===== src/rtl/cpu_pkg.sv =====
// Shared definitions for the accumulator CPU boot memory: default geometry,
// loader states and flat init-vector indexing.
package cpu_pkg;

    localparam int unsigned DEF_WORD_W = 8;
    localparam int unsigned DEF_DEPTH  = 16;

    typedef logic [0:0] state_t;
    localparam state_t ST_LOAD = 1'b0;
    localparam state_t ST_RUN  = 1'b1;

    // Bit offset of word idx inside a flat vector of word_w-bit words.
    function automatic int unsigned word_lsb(input int unsigned idx, input int unsigned word_w);
        return idx * word_w;
    endfunction

endpackage


===== src/rtl/cpu_mem_bank.sv =====
// Single memory bank: one write port and one registered read port that
// returns zero when disabled or when the address is past the last word.
module cpu_mem_bank #(
    parameter  int unsigned WORD_W = 8,
    parameter  int unsigned DEPTH  = 16,
    localparam int unsigned ADDR_W = $clog2(DEPTH)
) (
    input  logic              clk,
    input  logic              rst_n,
    input  logic              we,
    input  logic [ADDR_W-1:0] waddr,
    input  logic [WORD_W-1:0] wdata,
    input  logic              re,
    input  logic [ADDR_W-1:0] raddr,
    output logic [WORD_W-1:0] rdata
);

    localparam int unsigned       CMP_W   = ADDR_W + 1;
    localparam logic [CMP_W-1:0]  DEPTH_C = CMP_W'(DEPTH);

    logic [WORD_W-1:0] mem [DEPTH];
    logic              rd_ok;
    logic              wr_ok;

    // One extra bit keeps the range compare meaningful for power-of-two depths.
    assign rd_ok = {1'b0, raddr} < DEPTH_C;
    assign wr_ok = {1'b0, waddr} < DEPTH_C;

    always_ff @(posedge clk) begin
        if (we && wr_ok) begin
            mem[waddr] <= wdata;
        end
    end

    // Read-first: a same-edge write to raddr is seen on the following read.
    always_ff @(posedge clk or negedge rst_n) begin
        if (!rst_n) begin
            rdata <= '0;
        end else if (re && rd_ok) begin
            rdata <= mem[raddr];
        end else begin
            rdata <= '0;
        end
    end

endmodule


===== src/rtl/cpu_boot_mem.sv =====
// Instruction/data memory pair with a sequenced boot loader that copies the
// flat init images into the banks before opening the CPU ports.
module cpu_boot_mem
    import cpu_pkg::*;
#(
    parameter  int unsigned WORD_W = DEF_WORD_W,
    parameter  int unsigned DEPTH  = DEF_DEPTH,
    localparam int unsigned ADDR_W = $clog2(DEPTH),
    localparam int unsigned INIT_W = WORD_W * DEPTH
) (
    input  logic              clk,
    input  logic              rst_n,
    input  logic [INIT_W-1:0] init_ins,
    input  logic [INIT_W-1:0] init_data,
    input  logic              reload,
    output logic              ready,
    output logic              load_done,
    input  logic [ADDR_W-1:0] ins_addr,
    output logic [WORD_W-1:0] ins_rdata,
    input  logic [ADDR_W-1:0] data_addr,
    input  logic              data_we,
    input  logic [WORD_W-1:0] data_wdata,
    output logic [WORD_W-1:0] data_rdata,
    output logic              access_err
);

    localparam int unsigned        OFF_W    = $clog2(INIT_W);
    localparam int unsigned        CMP_W    = ADDR_W + 1;
    localparam logic [CMP_W-1:0]   DEPTH_C  = CMP_W'(DEPTH);
    localparam logic [ADDR_W-1:0]  LAST_IDX = ADDR_W'(DEPTH - 1);

    state_t            state, state_nxt;
    logic [ADDR_W-1:0] idx, idx_nxt;
    logic              ready_nxt, load_done_nxt, err_nxt;

    logic [OFF_W-1:0]  word_off;
    logic [WORD_W-1:0] ins_word, data_word;
    logic              ins_addr_ok, data_addr_ok;

    logic              ins_we, ins_re;
    logic              dbank_we, dbank_re;
    logic [ADDR_W-1:0] dbank_waddr;
    logic [WORD_W-1:0] dbank_wdata;

    assign word_off     = OFF_W'(word_lsb(32'(idx), WORD_W));
    assign ins_word     = init_ins[word_off +: WORD_W];
    assign data_word    = init_data[word_off +: WORD_W];
    assign ins_addr_ok  = {1'b0, ins_addr} < DEPTH_C;
    assign data_addr_ok = {1'b0, data_addr} < DEPTH_C;

    always_ff @(posedge clk or negedge rst_n) begin
        if (!rst_n) begin
            state      <= ST_LOAD;
            idx        <= '0;
            ready      <= 1'b0;
            load_done  <= 1'b0;
            access_err <= 1'b0;
        end else begin
            state      <= state_nxt;
            idx        <= idx_nxt;
            ready      <= ready_nxt;
            load_done  <= load_done_nxt;
            access_err <= err_nxt;
        end
    end

    // Loader sequencing, CPU port gating and error tracking.
    always_comb begin
        state_nxt     = state;
        idx_nxt       = idx;
        ready_nxt     = ready;
        load_done_nxt = 1'b0;
        err_nxt       = access_err;
        ins_we        = 1'b0;
        ins_re        = 1'b0;
        dbank_we      = 1'b0;
        dbank_re      = 1'b0;
        dbank_waddr   = idx;
        dbank_wdata   = data_word;

        case (state)
            ST_LOAD: begin
                if (reload) begin
                    idx_nxt = '0;
                    err_nxt = 1'b0;
                end else begin
                    ins_we   = 1'b1;
                    dbank_we = 1'b1;
                    if (data_we) begin
                        err_nxt = 1'b1;
                    end
                    if (idx == LAST_IDX) begin
                        state_nxt     = ST_RUN;
                        idx_nxt       = '0;
                        ready_nxt     = 1'b1;
                        load_done_nxt = 1'b1;
                    end else begin
                        idx_nxt = idx + 1'b1;
                    end
                end
            end
            ST_RUN: begin
                if (reload) begin
                    state_nxt = ST_LOAD;
                    idx_nxt   = '0;
                    ready_nxt = 1'b0;
                    err_nxt   = 1'b0;
                end else begin
                    ins_re      = 1'b1;
                    dbank_re    = 1'b1;
                    dbank_waddr = data_addr;
                    dbank_wdata = data_wdata;
                    dbank_we    = data_we && data_addr_ok;
                    if (!ins_addr_ok || !data_addr_ok) begin
                        err_nxt = 1'b1;
                    end
                end
            end
            default: begin
                state_nxt = ST_LOAD;
                idx_nxt   = '0;
                ready_nxt = 1'b0;
            end
        endcase
    end

    // Instruction bank: written only by the loader.
    cpu_mem_bank #(
        .WORD_W (WORD_W),
        .DEPTH  (DEPTH)
    ) u_ins_bank (
        .clk   (clk),
        .rst_n (rst_n),
        .we    (ins_we),
        .waddr (idx),
        .wdata (ins_word),
        .re    (ins_re),
        .raddr (ins_addr),
        .rdata (ins_rdata)
    );

    cpu_mem_bank #(
        .WORD_W (WORD_W),
        .DEPTH  (DEPTH)
    ) u_data_bank (
        .clk   (clk),
        .rst_n (rst_n),
        .we    (dbank_we),
        .waddr (dbank_waddr),
        .wdata (dbank_wdata),
        .re    (dbank_re),
        .raddr (data_addr),
        .rdata (data_rdata)
    );

endmodule

===== config.mk =====
export PLATFORM = ihp-sg13g2
export DESIGN_NAME = cpu_boot_mem
export DESIGN_NICKNAME = d
export VERILOG_FILES = /design/src/rtl/cpu_pkg.sv /design/src/rtl/cpu_mem_bank.sv /design/src/rtl/cpu_boot_mem.sv
export SDC_FILE = /design/constraint.sdc
export NUM_CORES = 1
export LEC_CHECK = 0
export ABC_AREA = 1
export BUFFER_PORTS_ARGS = -buffer_cell sg13g2_buf_4
export CAP_MARGIN = 25
export CORE_UTILIZATION = 35
export CTS_BUF_LIST = sg13g2_buf_2
export DETAILED_ROUTE_END_ITERATION = 10
export PLACE_DENSITY_LB_ADDON = 0.12
export RECOVER_POWER = 50
export SETUP_SLACK_MARGIN = 0.3
export SLEW_MARGIN = 20
export SYNTH_ARGS = -nofsm -noshare
export SYNTH_HDL_FRONTEND = slang
export SYNTH_HIERARCHICAL = 1
export SYNTH_SLANG_ARGS = --single-unit

===== constraint.sdc =====
create_clock -name clk -period 3.2 [get_ports clk]
set_input_delay 0.64 -clock clk [delete_from_list [all_inputs] [get_ports clk]]
set_output_delay 0.64 -clock clk [all_outputs]
set_load 0.01 [all_outputs]

Word-level counts from Yosys, hierarchy flattened
Memory sizes are Yosys's and may differ from the RTL's.
Cells that the tools add are included.

storage, ports and cells
  register bits = 24
  bits in latches = 0
  RAM bits = 256
  memory bits (read-only) = 0
  memories = 2

cells by class
  $add $sub $neg = 1
  $mul = 0
  div/mod/pow operators = 0
  magnitude comparators = 0
  eq/ne operators = 5
  shift operators = 2
  multiplexer cells = 30
  bitwise gates (word level) = 1
  reductions and logical operators = 2

memories
  memory           words  bits a word  read ports  clocked after memory_dff  wr ports  line                source
  u_data_bank.mem  16     8            1           0                         1         cpu_mem_bank.sv:21  logic [WORD_W-1:0] mem [DEPTH];
  u_ins_bank.mem   16     8            1           0                         1         cpu_mem_bank.sv:21

operators by type and width
  cell                                         number
  variable part select 128 x 8 -> 8 bit        2
  two-way mux 8 bit                            4
  two-way mux 4 bit                            5
  two-way mux 1 bit                            16
  case mux 1 bit (2 select lines)              4
  case mux 4 bit (2 select lines)              1
  != test 2 bit, second input constant         3
  adder 4 x 1 -> 4 bit, second input constant  1
  == test 4 bit, second input constant         1
  != test 3 bit, second input constant         1
  AND reduction 3 bit                          1
  AND reduction 2 bit                          1
  NOT 1 bit                                    1

Logic depth before layout (Yosys ltp)
  depth after elaboration = 4
  depth in mapped cells = 12
  mapped depth without buffers = 10

Hierarchy
Netlist, hierarchy kept.

by module, submodules not included
  module                      instances  cells an instance  area an instance (um^2)  sequential area each (um^2)
  cpu_mem_bank (u_data_bank)  1          816                12,379.7                 6,662.5
  cpu_mem_bank (u_ins_bank)   1          811                12,314.3                 6,662.5
  cpu_boot_mem                1          561                5,328.3                  391.9

Worst setup path before layout
No wires, ideal clock.

  path type = input to register
  start point = in reload
  end point = mem u_data_bank.mem[5][5]
  data arrival time = 1.659 ns
  required time = 3.074 ns
  path slack = 1.414 ns
  cell stages on the path = 11
  path buffers = 3
  cell sequence = inv_1 nand2_2 inv_4 buf_2 a21o_1 nand3_1 nor2b_1 buf_4 buf_8 nand2_1 o21ai_1

on the way
  elaborated cells between the ends (all ways) = 9
  those cells by class = 9 x mux

RTL lines
  element                   line                 source
  start: declaration        cpu_boot_mem.sv:15   input logic reload,
  two-way mux 4 bit         cpu_boot_mem.sv:103  if (reload) begin
  two-way mux 4 bit         cpu_boot_mem.sv:81   case (state)
  named net dbank_waddr[0]  cpu_boot_mem.sv:42   logic [ADDR_W-1:0] dbank_waddr;
  end: declaration          cpu_mem_bank.sv:21

The timed path passes the listed nets, and every way through them passes these cells.

Final worst setup path
  start point = reg idx[1]
  end point = mem u_data_bank.mem[10][4]

on the way
  word-level cells in the longest chain between the ends = 3
  elaborated cells between the ends (all ways) = 5
  those cells by class = 1 x shift; 4 x mux

ends and longest elaborated chain
  element                                  line                 source
  start: declaration                       cpu_boot_mem.sv:33   logic [ADDR_W-1:0] idx, idx_nxt;
  start signal: assignment                 cpu_boot_mem.sv:60   idx <= idx_nxt;
  variable part select 128 x 8 -> 8 bit *  cpu_boot_mem.sv:47   assign data_word = init_data[word_off +: WORD_W];
  two-way mux 8 bit                        cpu_boot_mem.sv:103
  two-way mux 8 bit *                      cpu_boot_mem.sv:81
  named net dbank_wdata[4]                 cpu_boot_mem.sv:43   logic [WORD_W-1:0] dbank_wdata;

Mark *: on every way through the listed nets, which the timed path passes. The rest lies on a longest branch.

==> flow_metrics.py <==
metrics = {
    "run_status": {
        "status": "complete, but fails checks",
        "violations": "fanout limit",
    },
    "sta": {
        "min_period_ns": 2.415,
        "tns_ns": 0,
        "slew_headroom_pct": 86.93,
        "final_max_slew_viol_count": 0,
        "hold_slack_ns": 0.2867,
        "fmax_mhz": 414.1,
        "hold_viol_final": 0,
        "rsz0062_at_grt": "no",
        "fin_skew_ns": 0.03236,
        "worst_pin_slew_ns": 0.3277,
        "min_period_over_period_pct": 75.47,
        "setup_viol": 0,
        "fanout_violations": 1,
        "fin_ws_ns": 0.7849,
    },
    "place": {
        "gp_congestion": 0.5413,
        "port_buffers": 294,
        "place_area_um2": 35880,
        "pre_cts_ws_ns": 0.7614,
        "hpwl_um": 67840,
    },
    "routing": {
        "final_antenna_net_count": 0,
        "routedWlPerCell_um": 28.34,
        "wl_um": 83450,
        "vias": 16220,
        "drt-initial-drc-count": 901,
        "drt-pass1-iter-count": 5,
        "drc": 0,
        "vias_per_cell": 5.509,
    },
    "synthesis": {
        "yosys.area.top_type": "dfrbpq_1",
        "synth_most_common_cell": "nand2_1",
        "synthFlopType": "dfrbpq_1",
        "synth_seq_cells": 280,
        "yosysTopAreaCellShare_pct": 45.69,
        "ys_top_cells_by_area": "dfrbpq_1 46%, nand2_1 12%, nand3_1 8.9%",
        "yosys-top-cells-count": "506 x nand2_1, 296 x nand3_1, 280 x dfrbpq_1, 258 x o21ai_1, 194 x inv_1",
        "ys_seq_area_share_pct": 45.69,
        "avgSynthCellArea_um2": 13.72,
        "yosys_warnings": 5,
        "netlist_area_um2": 30020,
        "syn_inst": 2188,
        "synthDistinctLibCells": 24,
    },
    "worst_setup_path": {
        "cp_cell_sequence": "buf_1 -> nand2_1 -> inv_1 -> buf_1 -> buf_1 -> nand2_1 -> nand3_1 -> nand3_1 -> nand3_1 -> inv_1 -> buf_1 -> o21ai_1",
        "cp.required_ns": 3.60,
        "critPathBufInv": 6,
        "critPathMaxFanout": 8,
        "cpPeakStageDelay_ns": 0.28,
        "critPathKind": "register to register",
        "slowest_stage": "dfrbpq_1",
        "crit_path_end_kind": "register",
        "start_kind": "register",
        "cp_common_cell": "buf_1",
        "arrival_ns": 2.81,
        "crit_family": "buffers and inverters",
    },
    "final_layout": {
        "synthToLayoutAreaGrowth_pct": 22.73,
        "postLayoutCellArea_um2": 36850,
        "multiInputGateArea_um2": 13200,
        "nets": 3178,
        "final-seq-area_um2": 13720,
        "n_fill_cell": 5561,
        "diodes": 0,
        "drive_gt1_share_pct": 14.80,
    },
    "cts": {
        "clock_latency_ns": 0.56,
        "cts_setup_buffers": 0,
        "clk_pin_slew_worst_paths_ns": 0.05,
        "cts_hold_buf": 0,
        "root_buffer": "buf_2",
        "cts_tree": "built",
        "clockBufferDepth": 3,
        "cts-htree-levels": 4,
        "cts_buffers": 87,
        "cts_resized": 0,
        "cts_sinks": 280,
    },
    "floorplan": {
        "start_util_pct": 35.29,
        "tap-cell-count": 0,
        "die_x_um": 327.9,
        "placementRows": 77,
        "core_area_um2": 85080,
        "io_pins": 295,
        "dieArea_um2": 107500,
        "fp.dieH_um": 327.9,
    },
    "grt": {
        "grt_overflow": 0,
        "antenna_found_initial": 2,
        "track_usage_pct": 10.15,
        "grt_pass1_vias": 16830,
        "grt_pass1_wl_um": 123700,
        "grt_max_degree": 17,
    },
    "hold_path": {
        "hold_class": "input pin to register",
    },
    "job": {
        "drv_cap": 0,
    },
    "power_and_ir_drop": {
        "p_leak_nw": 3133,
        "vdd_ir_drop_max_uv": 7224,
        "powerDensity_nw_per_um2": 326.0,
        "power_w": 0.01201,
    },
}
-- cells by family after synthesis --
family | share of synthesized area [%]
compound gates | 12.67
flops | 45.69
other cells | 0.04835
buf+inv | 10.24
simple gates | 31.35
-- worst paths after layout --
path                                                   from                          endpoint  slack (ns)  cells past startpoint
max                                      idx[1]$_DFFE_PN0P_  u_data_bank/mem[10][4]$_DFFE_PP_        0.78                     12
min                                                 data_we            access_err$_DFFE_PN0P_        0.29                      3
max reg2reg                              idx[1]$_DFFE_PN0P_  u_data_bank/mem[10][4]$_DFFE_PP_        0.78                     12
min reg2reg                u_data_bank/mem[11][0]$_DFFE_PP_  u_data_bank/mem[11][0]$_DFFE_PP_        0.29                      2
max in group asynchronous                             rst_n    u_data_bank/rdata[1]$_DFF_PN0_        2.17                      3
min in group asynchronous                             rst_n                idx[3]$_DFFE_PN0P_        0.48                      1
-- cell usage in the layout (no fill, tap or decap) --
master         Yosys  routed
nand3_1          296     296
buf_2             44     100
a22oi_1           15      15
buf_1             30     234
nor3_1             3       3
inv_1            194     224
nand2_2           34      33
buf_4             50     271
nor2_2            12       9
dfrbpq_1         280     280
and3_1             2       2
nor3_2             4       4
a21oi_1          139     139
inv_2              5      11
dlygate4sd2_1      0      10
nor2b_1           29      29
a21o_1             3       3
o21ai_1          258     258
inv_4              9       8
nand3b_1           3       3
nand2_1          506     507
nor2_1            58      61
nand2b_1         189     189
tiehi              2     256
-- metrics by stage --
| stage | utilization [%] | instances |
|---|---|---|
| 2_1_floorplan | - | 2442 |
| 3_3_place_gp | 42.17 | 2813 |
| 3_5_place_dp | 42.17 | 2813 |
| 4_1_cts | 43.45 | 2945 |
| 5_1_grt | 43.31 | 2945 |
| 6_report | 43.31 | 2945 |
-- tightest hold or removal path: cells and delay by family --
| family | cells | cell delay, ns |
|---|---|---|
| buffers and inverters | 2 | 0.10 |
| AOI/OAI and AO/OA | 1 | 0.06 |
-- final cells by class --
cell class | count | area share (%)
clock inverter | 35 | 0.5663
inverter | 208 | 3.196
timing repair buffer | 518 | 15.75
clock buffer | 97 | 2.388
tie | 256 | 5.042
sequential | 280 | 37.23
multi-input combinational | 1551 | 35.83
-- power by group --
part / switching, W / internal (W) / total (W)
Sequential: 0.000331 / 0.00625 / 0.00658
Clock: 0.000944 / 0.000630 / 0.00158
Combinational: 0.00254 / 0.00131 / 0.00385
Total: 0.00382 / 0.00819 / 0.0120
-- metal layers --
metal | routed length, µm | vias up | global-route usage (%)
Metal1 | - | 8465 | -
Metal2 | 45460 | 7443 | 25.38
Metal3 | 35790 | 311 | 15.98
Metal4 | 2171 | 4 | 0.1305
Metal5 | 34 | - | 0
-- sequential cells by signal, summed over array words and instances, names as in the netlist --
| register | count |
|---|---|
| u_data_bank/mem | 128 |
| u_ins_bank/mem | 128 |
| u_data_bank/rdata | 8 |
| u_ins_bank/rdata | 8 |
| idx | 4 |
| access_err | 1 |
| load_done | 1 |
| ready | 1 |
| state | 1 |
Power figures use the tool's default switching activity.
